--- src/rtl/mmio_uart_tx.sv ---
// Memory-mapped 8N1 UART transmitter sitting on the core's data-memory port.
// Bytes are queued in a small FIFO and shifted out LSB first on a registered tx line.
module mmio_uart_tx #(
    parameter logic [31:0] BASE_ADDR    = 32'hFFFF_FF00,
    parameter int          CLKS_PER_BIT = 16,
    parameter int          FIFO_DEPTH   = 4
) (
    input  logic        clk,
    input  logic        reset,
    input  logic        MemWrite,
    input  logic [31:0] ALUResult,
    input  logic [31:0] WriteData,
    output logic [31:0] ReadData,
    output logic        Sel,
    output logic        tx
);

    localparam int PTR_W  = $clog2(FIFO_DEPTH);
    localparam int CNT_W  = PTR_W + 1;
    localparam int BAUD_W = $clog2(CLKS_PER_BIT);

    typedef enum logic [1:0] {
        IDLE,
        START,
        DATA,
        STOP
    } txState_t;

    txState_t           r_state;
    txState_t           w_nextState;
    logic [7:0]         r_fifo [FIFO_DEPTH];
    logic [PTR_W-1:0]   r_wrPtr;
    logic [PTR_W-1:0]   r_rdPtr;
    logic [CNT_W-1:0]   r_count;
    logic               r_ovr;
    logic               r_en;
    logic [BAUD_W-1:0]  r_baud;
    logic [BAUD_W-1:0]  w_baudNext;
    logic [2:0]         r_bitIdx;
    logic [2:0]         w_bitIdxNext;
    logic [7:0]         r_shift;
    logic [7:0]         w_shiftNext;
    logic               r_tx;
    logic               w_txNext;

    logic               w_write;
    logic               w_wrTxData;
    logic               w_wrStatus;
    logic               w_wrCtrl;
    logic               w_full;
    logic               w_empty;
    logic               w_busy;
    logic               w_pop;
    logic               w_pushOk;
    logic               w_drop;
    logic               w_baudEnd;
    logic [31:0]        w_countExt;
    logic [31:0]        w_status;
    logic               w_unused;

    assign Sel        = (ALUResult[31:4] == BASE_ADDR[31:4]);
    assign w_write    = MemWrite && Sel;
    assign w_wrTxData = w_write && (ALUResult[3:2] == 2'd0);
    assign w_wrStatus = w_write && (ALUResult[3:2] == 2'd1);
    assign w_wrCtrl   = w_write && (ALUResult[3:2] == 2'd2);

    assign w_full     = (r_count == CNT_W'(FIFO_DEPTH));
    assign w_empty    = (r_count == '0);
    assign w_busy     = (r_state != IDLE);
    assign w_baudEnd  = (r_baud == BAUD_W'(CLKS_PER_BIT - 1));

    // A full FIFO still takes a byte when the transmitter frees a slot that same cycle.
    assign w_pushOk   = w_wrTxData && (!w_full || w_pop);
    assign w_drop     = w_wrTxData && w_full && !w_pop;

    assign w_countExt = 32'(r_count);
    assign w_status   = {24'b0, w_countExt[3:0], r_ovr, w_busy, w_empty, w_full};
    assign w_unused   = ^{WriteData[31:8], WriteData[6:4], WriteData[2:1],
                          ALUResult[1:0], w_countExt[31:4]};

    always_comb begin
        ReadData = 32'b0;
        if (Sel) begin
            case (ALUResult[3:2])
                2'd1:    ReadData = w_status;
                2'd2:    ReadData = {31'b0, r_en};
                default: ReadData = 32'b0;
            endcase
        end
    end

    always_comb begin
        w_nextState  = r_state;
        w_pop        = 1'b0;
        w_shiftNext  = r_shift;
        w_bitIdxNext = r_bitIdx;
        w_baudNext   = r_baud + BAUD_W'(1);
        w_txNext     = 1'b1;
        case (r_state)
            IDLE: begin
                w_baudNext = '0;
                if (r_en && !w_empty) begin
                    w_pop       = 1'b1;
                    w_shiftNext = r_fifo[r_rdPtr];
                    w_nextState = START;
                end
            end
            START: begin
                if (w_baudEnd) begin
                    w_baudNext   = '0;
                    w_bitIdxNext = 3'd0;
                    w_nextState  = DATA;
                end
            end
            DATA: begin
                if (w_baudEnd) begin
                    w_baudNext = '0;
                    if (r_bitIdx == 3'd7) begin
                        w_nextState = STOP;
                    end else begin
                        w_shiftNext  = {1'b0, r_shift[7:1]};
                        w_bitIdxNext = r_bitIdx + 3'd1;
                    end
                end
            end
            STOP: begin
                if (w_baudEnd) begin
                    w_baudNext = '0;
                    if (r_en && !w_empty) begin
                        w_pop       = 1'b1;
                        w_shiftNext = r_fifo[r_rdPtr];
                        w_nextState = START;
                    end else begin
                        w_nextState = IDLE;
                    end
                end
            end
            default: w_nextState = IDLE;
        endcase
        // The line level is decided from where the FSM is heading so tx stays a pure flop.
        case (w_nextState)
            START:   w_txNext = 1'b0;
            DATA:    w_txNext = w_shiftNext[0];
            default: w_txNext = 1'b1;
        endcase
    end

    always_ff @(posedge clk or negedge reset) begin
        if (!reset) begin
            r_state  <= IDLE;
            r_baud   <= '0;
            r_bitIdx <= 3'd0;
            r_shift  <= 8'd0;
            r_tx     <= 1'b1;
        end else begin
            r_state  <= w_nextState;
            r_baud   <= w_baudNext;
            r_bitIdx <= w_bitIdxNext;
            r_shift  <= w_shiftNext;
            r_tx     <= w_txNext;
        end
    end

    always_ff @(posedge clk or negedge reset) begin
        if (!reset) begin
            r_wrPtr <= '0;
            r_rdPtr <= '0;
            r_count <= '0;
        end else begin
            if (w_pushOk) begin
                r_wrPtr <= r_wrPtr + PTR_W'(1);
            end
            if (w_pop) begin
                r_rdPtr <= r_rdPtr + PTR_W'(1);
            end
            case ({w_pushOk, w_pop})
                2'b10:   r_count <= r_count + CNT_W'(1);
                2'b01:   r_count <= r_count - CNT_W'(1);
                default: r_count <= r_count;
            endcase
        end
    end

    always_ff @(posedge clk) begin
        if (w_pushOk) begin
            r_fifo[r_wrPtr] <= WriteData[7:0];
        end
    end

    // Overrun set is checked last so it wins over a clear in the same cycle.
    always_ff @(posedge clk or negedge reset) begin
        if (!reset) begin
            r_ovr <= 1'b0;
            r_en  <= 1'b1;
        end else begin
            if (w_wrStatus && WriteData[3]) begin
                r_ovr <= 1'b0;
            end
            if (w_drop) begin
                r_ovr <= 1'b1;
            end
            if (w_wrCtrl) begin
                r_en <= WriteData[0];
            end
        end
    end

    assign tx = r_tx;

endmodule
--- config.mk ---
export PLATFORM = ihp-sg13g2
export DESIGN_NAME = mmio_uart_tx
export DESIGN_NICKNAME = d
export VERILOG_FILES = /design/src/rtl/mmio_uart_tx.sv
export SDC_FILE = /design/constraint.sdc
export NUM_CORES = 1
export LEC_CHECK = 0
export ABC_AREA = 1
export BUFFER_PORTS_ARGS = -buffer_cell sg13g2_buf_2
export CAP_MARGIN = 5
export CORE_MARGIN = 22
export CORE_UTILIZATION = 35
export DETAILED_ROUTE_END_ITERATION = 12
export SLEW_MARGIN = 30
export SYNTH_ARGS = -nofsm -noshare
export SYNTH_HDL_FRONTEND = slang
export SYNTH_SLANG_ARGS = --single-unit
--- constraint.sdc ---
create_clock -name clk -period 1.3 [get_ports clk]
set_input_delay 0.26 -clock clk [delete_from_list [all_inputs] [get_ports clk]]
set_output_delay 0.26 -clock clk [all_outputs]
set_load 0.01 [all_outputs]
# [Word level (Yosys, flattened, before mapping)]
# Memories as Yosys holds them, arrays and structs flattened.
# Index checks and enable logic that the tools add are counted.
[totals] mem_bits_rw=32 output_inout_bits=34 word_cells=88 n_memories=1 input_bits=67 ff_bits=27
[op_classes] add_sub_neg=6 reduce_logical=24 eq_ne=17 mux=29
[memory_table] name="r_fifo" words=4 word_bits=8 read_ports=1 rd_ports_with_merged_regs=0 write_ports=1 line_no="31" source="logic [7:0] r_fifo [FIFO_DEPTH];"
[op_table] op="$mux W32" count=1
[op_table] op="$mux W8" count=4
[op_table] op="$eq A28 B28 Y1 const B" count=1
[op_table] op="$pmux W8 S3" count=1
[op_table] op="$pmux W7 S2" count=1
[op_table] op="$pmux W3 S2" count=2
[op_table] op="$eq A2 B2 Y1 const B" count=5
[op_table] op="$mux W2" count=5
[op_table] op="$logic_and A1 B1 Y1" count=9
[op_table] op="$mux W3" count=3
[op_table] op="$eq A2 B1 Y1 const B" count=4
[op_table] op="$ne A2 B2 Y1 const B" count=4
[op_table] op="$pmux W2 S4" count=1
[op_table] op="$pmux W4 S2" count=1
[op_table] op="$reduce_and A4 Y1" count=2
[op_table] op="$reduce_bool A2 Y1" count=4
[op_table] op="$mux W1" count=7
[op_table] op="$add A3 B1 Y3 const B" count=2
[op_table] op="$eq A3 B3 Y1 const B" count=2
[op_table] op="$add A2 B1 Y2 const B" count=2
[op_table] op="$add A4 B1 Y4 const B" count=1
[op_table] op="$eq A4 B4 Y1 const B" count=1
[op_table] op="$logic_not A2 Y1" count=2
[op_table] op="$mux W4" count=1
[op_table] op="7 further kinds" count=10

# [Logic depth before layout (Yosys ltp)]
# Gate-level depths: netlist (run 1).
[depth] ltp_word=10 depth_mapped=14 depth_no_buf=14

# [Worst setup path before layout (run 1)]
# OpenSTA, ideal clock, no wires.
[synth_path] path_type="input-to-output" startpoint="in ALUResult[11]" endpoint="out ReadData[0]" arrival_ns=1.108 path_stages=7 n_path_buf=0 slack_ns=-0.068 required_time_ns=1.040 cell_sequence="nand4_1 -> nor4_1 -> and2_1 -> nand3_1 -> nor2_1 -> nand2_1 -> nand2_1"
[synth_via] elab_chain_len=2
[synth_rtl] element="start, declared" line_no="11" source="input logic [31:0] ALUResult,"
[synth_rtl] element="$eq A28 B28 Y1" line_no="61" source="assign Sel = (ALUResult[31:4] == BASE_ADDR[31:4]);"
[synth_rtl] element="named net Sel" line_no="14" source="output logic Sel,"
[synth_rtl] element="$mux W32" line_no="83" source="if (Sel) begin"
[synth_rtl] element="end, declared" line_no="13" source="output logic [31:0] ReadData,"
# The timed path passes the listed nets, and every way through them passes these cells.

# [Final worst setup path (run 1)]
[layout_path] startpoint="in ALUResult[28]" endpoint="out ReadData[0]"
[layout_via] elab_chain_len=2
[layout_rtl] element="$eq A28 B28 Y1" line_no="61"
[layout_rtl] element="$mux W32" line_no="83"
# No other way between the ends.

==> results.toml, run 1 <==
[run_status]
outcome = "finished, violations left"
violations_in_the_final_reports = "fanout limit, setup timing"

[global_routing]
first_global_vias = 2888
global_route.usage.total = 0.0543
grt_pass1_wl_um = 18300
grt_max_degree = 17
antenna_found_initial = 0
gr-total-overflow = 0

[cts]
ctsRootBufferMaster = "buf_4"
tritoncts.num_buffers = 17
clock_sinks = 59
clkSlewWorstSetupHoldPaths_ns = 0.03
cts-htree-levels = 4
tritoncts = "done"
worstSkewPairLatency_ns = 0.33
cts.path.max_buffers = 2

[sta]
tightest_slew_ns = 0.214
achievable-frequency_ghz = 0.690
fin_worst_hold_slack_ns = 0.138
grt_setup_unrepaired = "yes"
clock_skew_ns = 0.00476
finalCritPeriodShare = 1.11
finalCriticalPeriod_ns = 1.45
pins_over_their_fanout_limit = 1
final_max_slew_viol_count = 0
final-hold-violation-count = 0
final_critical_path_setup_slack_ns = -0.148
finalSetupViolations = 7
slew-limit-headroom = 0.915

[routing]
detailroute.wirelength.metal3_um = 4580
route.vias.total = 2912
drtIter0Drc = 134
drc_violations_left = 0
detail_route.wl_per_cell_um = 21.3
detail_route.vias_per_cell = 5.16
metal4_wirelength_um = 296
wirelength_um = 12000
drt-metal2-wl_um = 7140
dr.pass1.iters = 4
detail-route-antenna-nets = 0

[worst_setup_path]
setup.reg_to_reg.worst_slack_ns = 0.05
crit_fanout = 5
critPathRequiredTime_ns = 1.04
cp-startpoint = "ALUResult[28]"
path_buf_inv = 3
max_incr_delay_on_cp_ns = 0.16
rr_endpoint = "r_fifo[0][1]"
cpLargestDelayFamily = "simple AND/OR/NAND/NOR gates"
crit_chain = "buf_2 -> nand4_1 -> nor4_2 -> and2_2 -> nand3_1 -> buf_4 -> nor2_2 -> nand2_1 -> nand2_1 -> buf_2"
critical_path.reg2reg.startpoint = "r_count[0]"
worstSetupPathType = "in2out"
timing.critical_path.depth = 10
timing.critical_path.to = "ReadData[0]"
element_type_at_the_critical_path_end = "primary output"
cp.arrival_ns = 1.19
critical_path.startpoint_type = "input port"
worst-r2r-cell-count = 12
worst_path_max_delay_cell = "nand4_1"

[place]
post_dp_cell_area_um2 = 6950
post-place-cells = 523
portBuffers = 49
place.gp.congestion = 0.499
hpwl_um = 9150

[final_layout]
synthToLayoutAreaGrowth_pct = 35.1
fin_cells = 564
post_route_cells_drive_above_1_share = 0.356
design.final.nets = 628
num_antenna_cells = 0
fillCellCount = 991
layout.cell_area.non_filler_um2 = 8000
finish.utilization = 0.480

[logic_synthesis]
postSynthRegisterBits = 59
synth.top_cell.area_share = 0.488
netlist-cell-type-count = 25
postSynthCellCount = 408
syn-cell-area_um2 = 5920
synth_ff_type = "dfrbpq_1"
yosys_warns = 1
synth.largest_area_cell = "dfrbpq_1"
synth_area_per_cell_um2 = 14.5
synth.area.top_cells = "dfrbpq_1 49%, a21oi_2 7.8%, nor2_1 7.0%"
ys_seq_area_frac = 0.488

[min_path]
hold_path_class = "in2reg"

[pwr]
cellPowerDensity_nw_per_um2 = 535
vdd_ir_drop_max_mv = 5.65
leakagePower_uw = 0.596
fin_total_pwr_uw = 4280

[die]
floorplan.die_area_um2 = 30300
core_area_um2 = 16700
row_count = 34
dieWidth_um = 174
taps = 0
die_h_um = 174
ios = 101
start_util = 0.356

[job]
timing.max_cap.violations = 0
layout make-up:
type / count / area (µm²) / share of cell area
clock buffer: 17 / 392 / 0.0490
multi-input combinational: 243 / 2540 / 0.317
timing repair buffer: 112 / 1300 / 0.163
inverter: 71 / 432 / 0.0540
tie: 57 / 414 / 0.0517
sequential: 59 / 2900 / 0.362
clock inverter: 5 / 27.2 / 0.00340
cell usage after synthesis (2+ instances only):
master	n
inv_1	66
dfrbpq_1	59
nor2_1	57
nand2_1	37
a21oi_2	32
o21ai_1	32
buf_1	29
a21oi_1	15
nand3_1	12
nand2_2	10
nor3_1	10
a22oi_1	9
nand4_1	7
nor2_2	7
inv_2	5
xnor2_1	5
buf_8	4
nor2b_1	4
nor2b_2	2
worst min path at each step:
stage / slack, ns / start / end / cells after the start
floorplan: 0.26 / r_baud[0] / r_baud[0] / 1
global placement: 0.28 / r_baud[0] / r_baud[0] / 1
detailed placement: 0.28 / r_baud[0] / r_baud[0] / 1
CTS: 0.12 / WriteData[5] / r_fifo[0][5] / 3
global route: 0.11 / WriteData[1] / r_fifo[1][1] / 3
finish: 0.14 / WriteData[1] / r_fifo[2][1] / 3
state kept, by name (all words and copies together), names as in the netlist, 2 cells and up:
name and count:
r_baud 4, r_rdPtr 2, r_fifo 32, r_count 3, r_bitIdx 3, r_wrPtr 2
r_state 2, r_shift 8
power by group:
part / switching, µW / total, µW / internal (µW)
Sequential: 27.4 / 2360 / 2340
Clock: 532 / 1470 / 937
Combinational: 262 / 445 / 183
Total: 821 / 4280 / 3460
tightest hold or removal path, stage by stage:
cell and delay (ns):
buf_2 0.09, nor2_2 0.07, a21oi_2 0.03
metrics by stage:
stage	setup TNS [ns]	setup WS [ns]
after global routing	-2.78	-0.224
after global placement	-6.75	-0.192
after floorplan	-0.0751	-0.0421
final	-0.861	-0.148
after detailed placement	-8.37	-0.244
after CTS	-0.708	-0.140
cells by family (layout without fill, tap and decap cells):
group,after synthesis,in the layout,synth area share
flops,59,59,0.488
other cells,2,57,0.00245
buf+inv,104,205,0.118
xor+xnor,5,5,0.0123
compound gates,89,89,0.169
simple gates,149,149,0.210
layer usage:
metal / GRT usage / up-vias / share of wire
Metal2: 0.146 / 1283 / 0.59
Metal3: 0.0785 / 49 / 0.38
Metal5: 0 / - / 0
Metal1: - / 1580 / -
Metal4: 0.000895 / 0 / 0.025
what timing repair did:
action | CTS | global route
endpoints found under the hold margin | 0 | 0
pin swaps | 12 | 11
resized for setup | 27 | 42
setup buffers | 7 | 19
endpoints found under the setup margin | 12 | 51
hold buffers | 0 | 0
placed cells by master (no fill, tap or decap), types with 25 or more instances in the layout:
cell,n
tiehi,32
a21oi_2,32
buf_2,40
buf_1,50
o21ai_1,32
inv_1,67
buf_8,34
dfrbpq_1,55
nand2_2,25
nor2_2,43
tielo,25
Power figures use the tool's default switching activity.
==> run 2, diff against run 1 <==
==> constraint.sdc (replaced) <==
create_clock -name clk -period 1.3 [get_ports clk]
set_input_delay 0.13 -clock clk [delete_from_list [all_inputs] [get_ports clk]]
set_output_delay 0.13 -clock clk [all_outputs]
set_load 0.01 [all_outputs]
==> results.toml, run 2 (synthesis gave the netlist of run 1 again) <==
[routing]
route.vias.total = 2946
drtIter0Drc = 137
drt-metal2-wl_um = 6730
drc_violations_left = 0
detailroute.wirelength.metal3_um = 4870
detail-route-antenna-nets = 0
detail_route.vias_per_cell = 5.04
detail_route.wl_per_cell_um = 20.2
dr.pass1.iters = 4
wirelength_um = 11800
metal4_wirelength_um = 202

[final_layout]
seq_area_um2 = 2900
largest_register_ff_count = 32
finish.utilization = 0.472
largest_registers = "r_fifo: 32 flops, r_shift: 8 flops, r_baud: 4 flops"
multiInputGateArea_um2 = 2450
synthToLayoutAreaGrowth_pct = 32.8
layout.cells.most_common_list = "71 x inv_1, 61 x buf_1, 55 x dfrbpq_1"
fillCellCount = 1017
largest-register = "r_fifo"
num_antenna_cells = 0
design.final.nets = 648
post_route_cells_drive_above_1_share = 0.301
layout_commonest_cell = "inv_1"

[pwr]
internal_power_uw = 3430
cellPowerDensity_nw_per_um2 = 541
power.clock.fraction = 0.349
power_switching_share = 0.194
leakagePower_uw = 0.592
share_seq_of_total_power = 0.557
p_comb_frac = 0.094
vdd_ir_drop_max_mv = 8.60
netSwitchingPower_uw = 826

[cts]
clkSlewWorstSetupHoldPaths_ns = 0.03
cts-htree-levels = 4
worstSkewPairLatency_ns = 0.33
cts.path.max_buffers = 2
ctsRootBufferMaster = "buf_4"
tritoncts.num_buffers = 17
clock_sinks = 59
tritoncts = "done"

[sta]
grt_setup_unrepaired = "yes"
pins_over_their_fanout_limit = 1
timing.setup.tns_ns = 0
slew-limit-headroom = 0.901
tightest_slew_ns = 0.248
final-hold-violation-count = 0
finalSetupViolations = 0
achievable-frequency_ghz = 0.782
finalCritPeriodShare = 0.984
clock_skew_ns = 0.00353
final_max_slew_viol_count = 0
finalCriticalPeriod_ns = 1.28

[global_routing]
grt_pass1_wl_um = 18500
gr-total-overflow = 0
grt_max_degree = 17
antenna_found_initial = 0
first_global_vias = 3043
global_route.usage.total = 0.0538

[worst_setup_path]
cp.arrival_ns = 1.49
setup.reg_to_reg.worst_slack_ns = 0.02
worst_path_max_delay_cell = "dfrbpq_2"
critical_path.startpoint_type = "register"
crit_chain = "nand2_2 -> nor2b_2 -> nand2_2 -> nand2_2 -> nand3_1 -> nand3_1 -> nand2_2 -> nor2_2 -> nand2_2 -> buf_8 -> buf_8 -> a21oi_2"
element_type_at_the_critical_path_end = "register"
worstSetupPathType = "reg2reg"
cpLargestDelayFamily = "simple AND/OR/NAND/NOR gates"
max_incr_delay_on_cp_ns = 0.19
path_buf_inv = 2
critPathRequiredTime_ns = 1.51
crit_fanout = 8
critical_path.most_common_cell = "nand2_2"

[die]
ios = 101
core_area_um2 = 16700
dieWidth_um = 174
row_count = 34
floorplan.die_area_um2 = 30300
taps = 0
start_util = 0.356
die_h_um = 174

[place]
place.gp.congestion = 0.511
hpwl_um = 9300
portBuffers = 49

[run_status]
violations_in_the_final_reports = "fanout limit"
outcome = "finished, violations left"

[job]
timing.max_cap.violations = 0

[min_path]
hold_path_class = "in2reg"
==> run 2: cell count changes in the layout (fill, tap and decap cells not counted), moves of 3 or more <==
cell	before	now
buf_1	50	61
nand2_1	22	31
nor2_1	21	34
nand2_2	25	16
buf_2	40	54
inv_1	67	71
buf_8	34	27
dlygate4sd3_1	0	5
buf_16	3	0
nor2_2	43	30
==> run 2: worst reg2reg max path, stage by stage, from the launching register on <==
cell and delay [ns]:
dfrbpq_2 0.19, nand2_2 0.06, nor2b_2 0.08, nand2_2 0.08, nand2_2 0.04, nand3_1 0.10, nand3_1 0.08, nand2_2 0.10
nor2_2 0.10, nand2_2 0.10, buf_8 0.11, buf_8 0.07, a21oi_2 0.05
==> run 2: power by group through the flow <==
stage	Clock, µW	Sequential (µW)	Combinational (µW)
global placement	0	2380	350
floorplan	0	2370	232
global route	1590	2370	451
finish	1490	2370	400
CTS	1520	2360	364
detailed placement	0	2380	357
==> run 2: final timing paths <==
path	from	endpoint	cells after the start
worst max-delay path	r_baud[1]	r_fifo[2][2]	12
worst min-delay path	WriteData[4]	r_fifo[3][4]	3
worst max register to register	r_baud[1]	r_fifo[2][2]	12
worst min register to register	r_fifo[0][5]	r_fifo[0][5]	2
max in group asynchronous	reset	r_wrPtr[1]	2
min in group asynchronous	reset	r_baud[1]	1
==> run 2: final cells by class <==
cell class                      instances  area share
Sequential cell                        59       0.368
Multi-Input combinational cell        243       0.311
Clock buffer                           17      0.0498
Tie cell                               57      0.0526
Clock inverter                          5     0.00346
Inverter                               71      0.0512
Timing Repair Buffer                  132       0.164
==> run 2: what timing repair did <==
action | in CTS | in global routing
pin swaps | 0 | 21
setup endpoints to repair | 2 | 51
gates resized for setup | 0 | 55
setup buffers | 1 | 19
hold buffers | 3 | 2
endpoints found under the hold margin | 4 | 3
==> run 2: through the flow <==
| step | cells | hold slack, ns | setup WS, ns | power [µW] | cell area, µm² |
|---|---|---|---|---|---|
| after floorplan | 463 | 0.202 | -0.00280 | 2600 | 6320 |
| after global placement | 543 | 0.271 | -0.0731 | 2730 | 7000 |
| after detailed placement | 543 | 0.276 | -0.122 | 2740 | 7000 |
| after CTS | 569 | 0.00144 | 0.00209 | 4240 | 7480 |
| after global routing | 584 | 0.000897 | -0.105 | 4410 | 7870 |
| final | 584 | 0.0177 | 0.0205 | 4250 | 7870 |
==> run 2: per-layer routing <==
layer,up-vias,GRT usage,share of wire
Metal1,1617,-,-
Metal2,1290,0.140,0.57
Metal3,39,0.0816,0.41
Metal4,0,0.000746,0.017
Metal5,-,0,0
==> run 3, diff against run 2 <==
--- a/config.mk
+++ b/config.mk
@@ -11,6 +11,7 @@
 export CORE_MARGIN = 22
 export CORE_UTILIZATION = 35
 export DETAILED_ROUTE_END_ITERATION = 12
+export PLACE_DENSITY_LB_ADDON = 0.3
 export SLEW_MARGIN = 30
 export SYNTH_ARGS = -nofsm -noshare
 export SYNTH_HDL_FRONTEND = slang
==> results.toml, run 3 (synthesis gave the netlist of run 1 again) <==
[run_status]
outcome = "finished, violations left"
violations_in_the_final_reports = "fanout limit"

[worst_setup_path]
cp.arrival_ns = 1.49
worst-r2r-cell-count = 12
critical_path.reg2reg.startpoint = "r_baud[0]"
critPathRequiredTime_ns = 1.52
setup.reg_to_reg.worst_slack_ns = 0.02
element_type_at_the_critical_path_end = "register"
critical_path.startpoint_type = "register"
rr_endpoint = "r_fifo[0][1]"
crit_fanout = 8
worstSetupPathType = "reg2reg"

[die]
floorplan.die_area_um2 = 30300
taps = 0
core_area_um2 = 16700
start_util = 0.356
dieWidth_um = 174
row_count = 34
ios = 101
die_h_um = 174

[cts]
clock_sinks = 59
tritoncts = "done"
clkSlewWorstSetupHoldPaths_ns = 0.03
cts.path.max_buffers = 2
ctsRootBufferMaster = "buf_4"
cts-htree-levels = 4
tritoncts.num_buffers = 17
worstSkewPairLatency_ns = 0.33

[sta]
tightest_slew_ns = 0.242
finalCritPeriodShare = 0.983
finalCriticalPeriod_ns = 1.28
final_max_slew_viol_count = 0
clock_skew_ns = 0.00465
grt_setup_unrepaired = "yes"
pins_over_their_fanout_limit = 1
final-hold-violation-count = 0
achievable-frequency_ghz = 0.782
slew-limit-headroom = 0.903
finalSetupViolations = 0

[final_layout]
layout.cell_area.non_filler_um2 = 7750
largest-register = "r_fifo"
layout.cells.most_common_list = "71 x inv_1, 55 x dfrbpq_1, 52 x buf_2"
design.final.nets = 629
largest_register_ff_count = 32
finish.utilization = 0.465
post_route_cells_drive_above_1_share = 0.313
layout_commonest_cell = "inv_1"
multiInputGateArea_um2 = 2450
seq_area_um2 = 2900
fillCellCount = 1022
largest_registers = "r_fifo: 32 flops, r_shift: 8 flops, r_baud: 4 flops"
num_antenna_cells = 0
synthToLayoutAreaGrowth_pct = 30.9

[global_routing]
first_global_vias = 3077
gr-total-overflow = 0
grt_pass1_wl_um = 18600
grt_max_degree = 17
global_route.usage.total = 0.0539
antenna_found_initial = 0

[pwr]
vdd_ir_drop_max_mv = 18.0
leakagePower_uw = 0.600
cellPowerDensity_nw_per_um2 = 547
fin_total_pwr_uw = 4240

[routing]
detailroute.wirelength.metal3_um = 4760
detail_route.wl_per_cell_um = 21.0
detail_route.vias_per_cell = 5.01
route.vias.total = 2829
dr.pass1.iters = 4
drt-metal2-wl_um = 6970
metal4_wirelength_um = 109
drtIter0Drc = 97
drc_violations_left = 0
wirelength_um = 11800
detail-route-antenna-nets = 0

[min_path]
min_delay_startpoint = "WriteData[1]"
worst_hold_path.endpoint = "r_fifo[2][1]"
timing.hold.worst_path_depth = 3
hold_path_class = "in2reg"

[job]
timing.max_cap.violations = 0

[place]
place.gp.congestion = 0.504
post_dp_cell_area_um2 = 6970
hpwl_um = 9260
portBuffers = 49
[run 3: layer usage]
layer,up-vias,part of all wire,track usage
Metal5,-,0,0
Metal4,0,0.0092,0
Metal3,20,0.40,0.0804
Metal2,1224,0.59,0.143
Metal1,1585,-,-
[run 3: worst max-delay path: stages (launching register included)]
cell      delay (ns)
dfrbpq_2        0.19
nand2_2         0.06
nor2b_2         0.07
nand2_2         0.07
nand2_2         0.05
nand3_1         0.11
nand3_1         0.08
nand2_2         0.09
nor2_2          0.10
nand2_2         0.12
buf_8           0.12
nor2_1          0.08
a21oi_2         0.04
[run 3: timing repair]
action	CTS	global route
hold buffers	4	2
setup buffers	0	17
setup endpoints to repair	2	50
endpoints found under the hold margin	5	4
resized for setup	1	58
pin swaps	0	17
[run 3: per-stage QoR]
stage | setup TNS [ns] | hold slack (ns) | setup WS, ns | std cells
final | 0 | 0.0144 | 0.0216 | 565
after global routing | -2.06 | -0.00276 | -0.0866 | 565
after CTS | 0 | 0.00465 | 0.000512 | 567
after detailed placement | -3.44 | 0.281 | -0.134 | 541
after global placement | -1.93 | 0.270 | -0.0859 | 541
after floorplan | -0.00280 | 0.202 | -0.00280 | 463
[run 3: worst max-delay path by stage]
stage	start	end	slack, ns	depth (start not counted)
floorplan	r_baud[0]	r_fifo[2][6]	-0.003	12
global placement	ALUResult[4]	r_fifo[2][4]	-0.09	13
detailed placement	ALUResult[10]	r_fifo[2][4]	-0.13	13
CTS	r_baud[0]	r_fifo[2][1]	0.0005	12
global route	r_baud[0]	r_fifo[0][6]	-0.09	12
finish	r_baud[0]	r_fifo[0][1]	0.02	12
[run 3: layout make-up]
class | count | area share
clock buffers | 17 | 0.0505
clock inverters | 5 | 0.00351
inverters | 71 | 0.0520
multi-input cells | 243 | 0.317
flip-flops and latches | 59 | 0.374
tie cells | 57 | 0.0534
repair buffers | 113 | 0.150
[run 3: power by group]
group          internal [µW]  switching, µW
combinational            156            256
clock                    937            530
sequential              2340           23.9
total                   3430            811
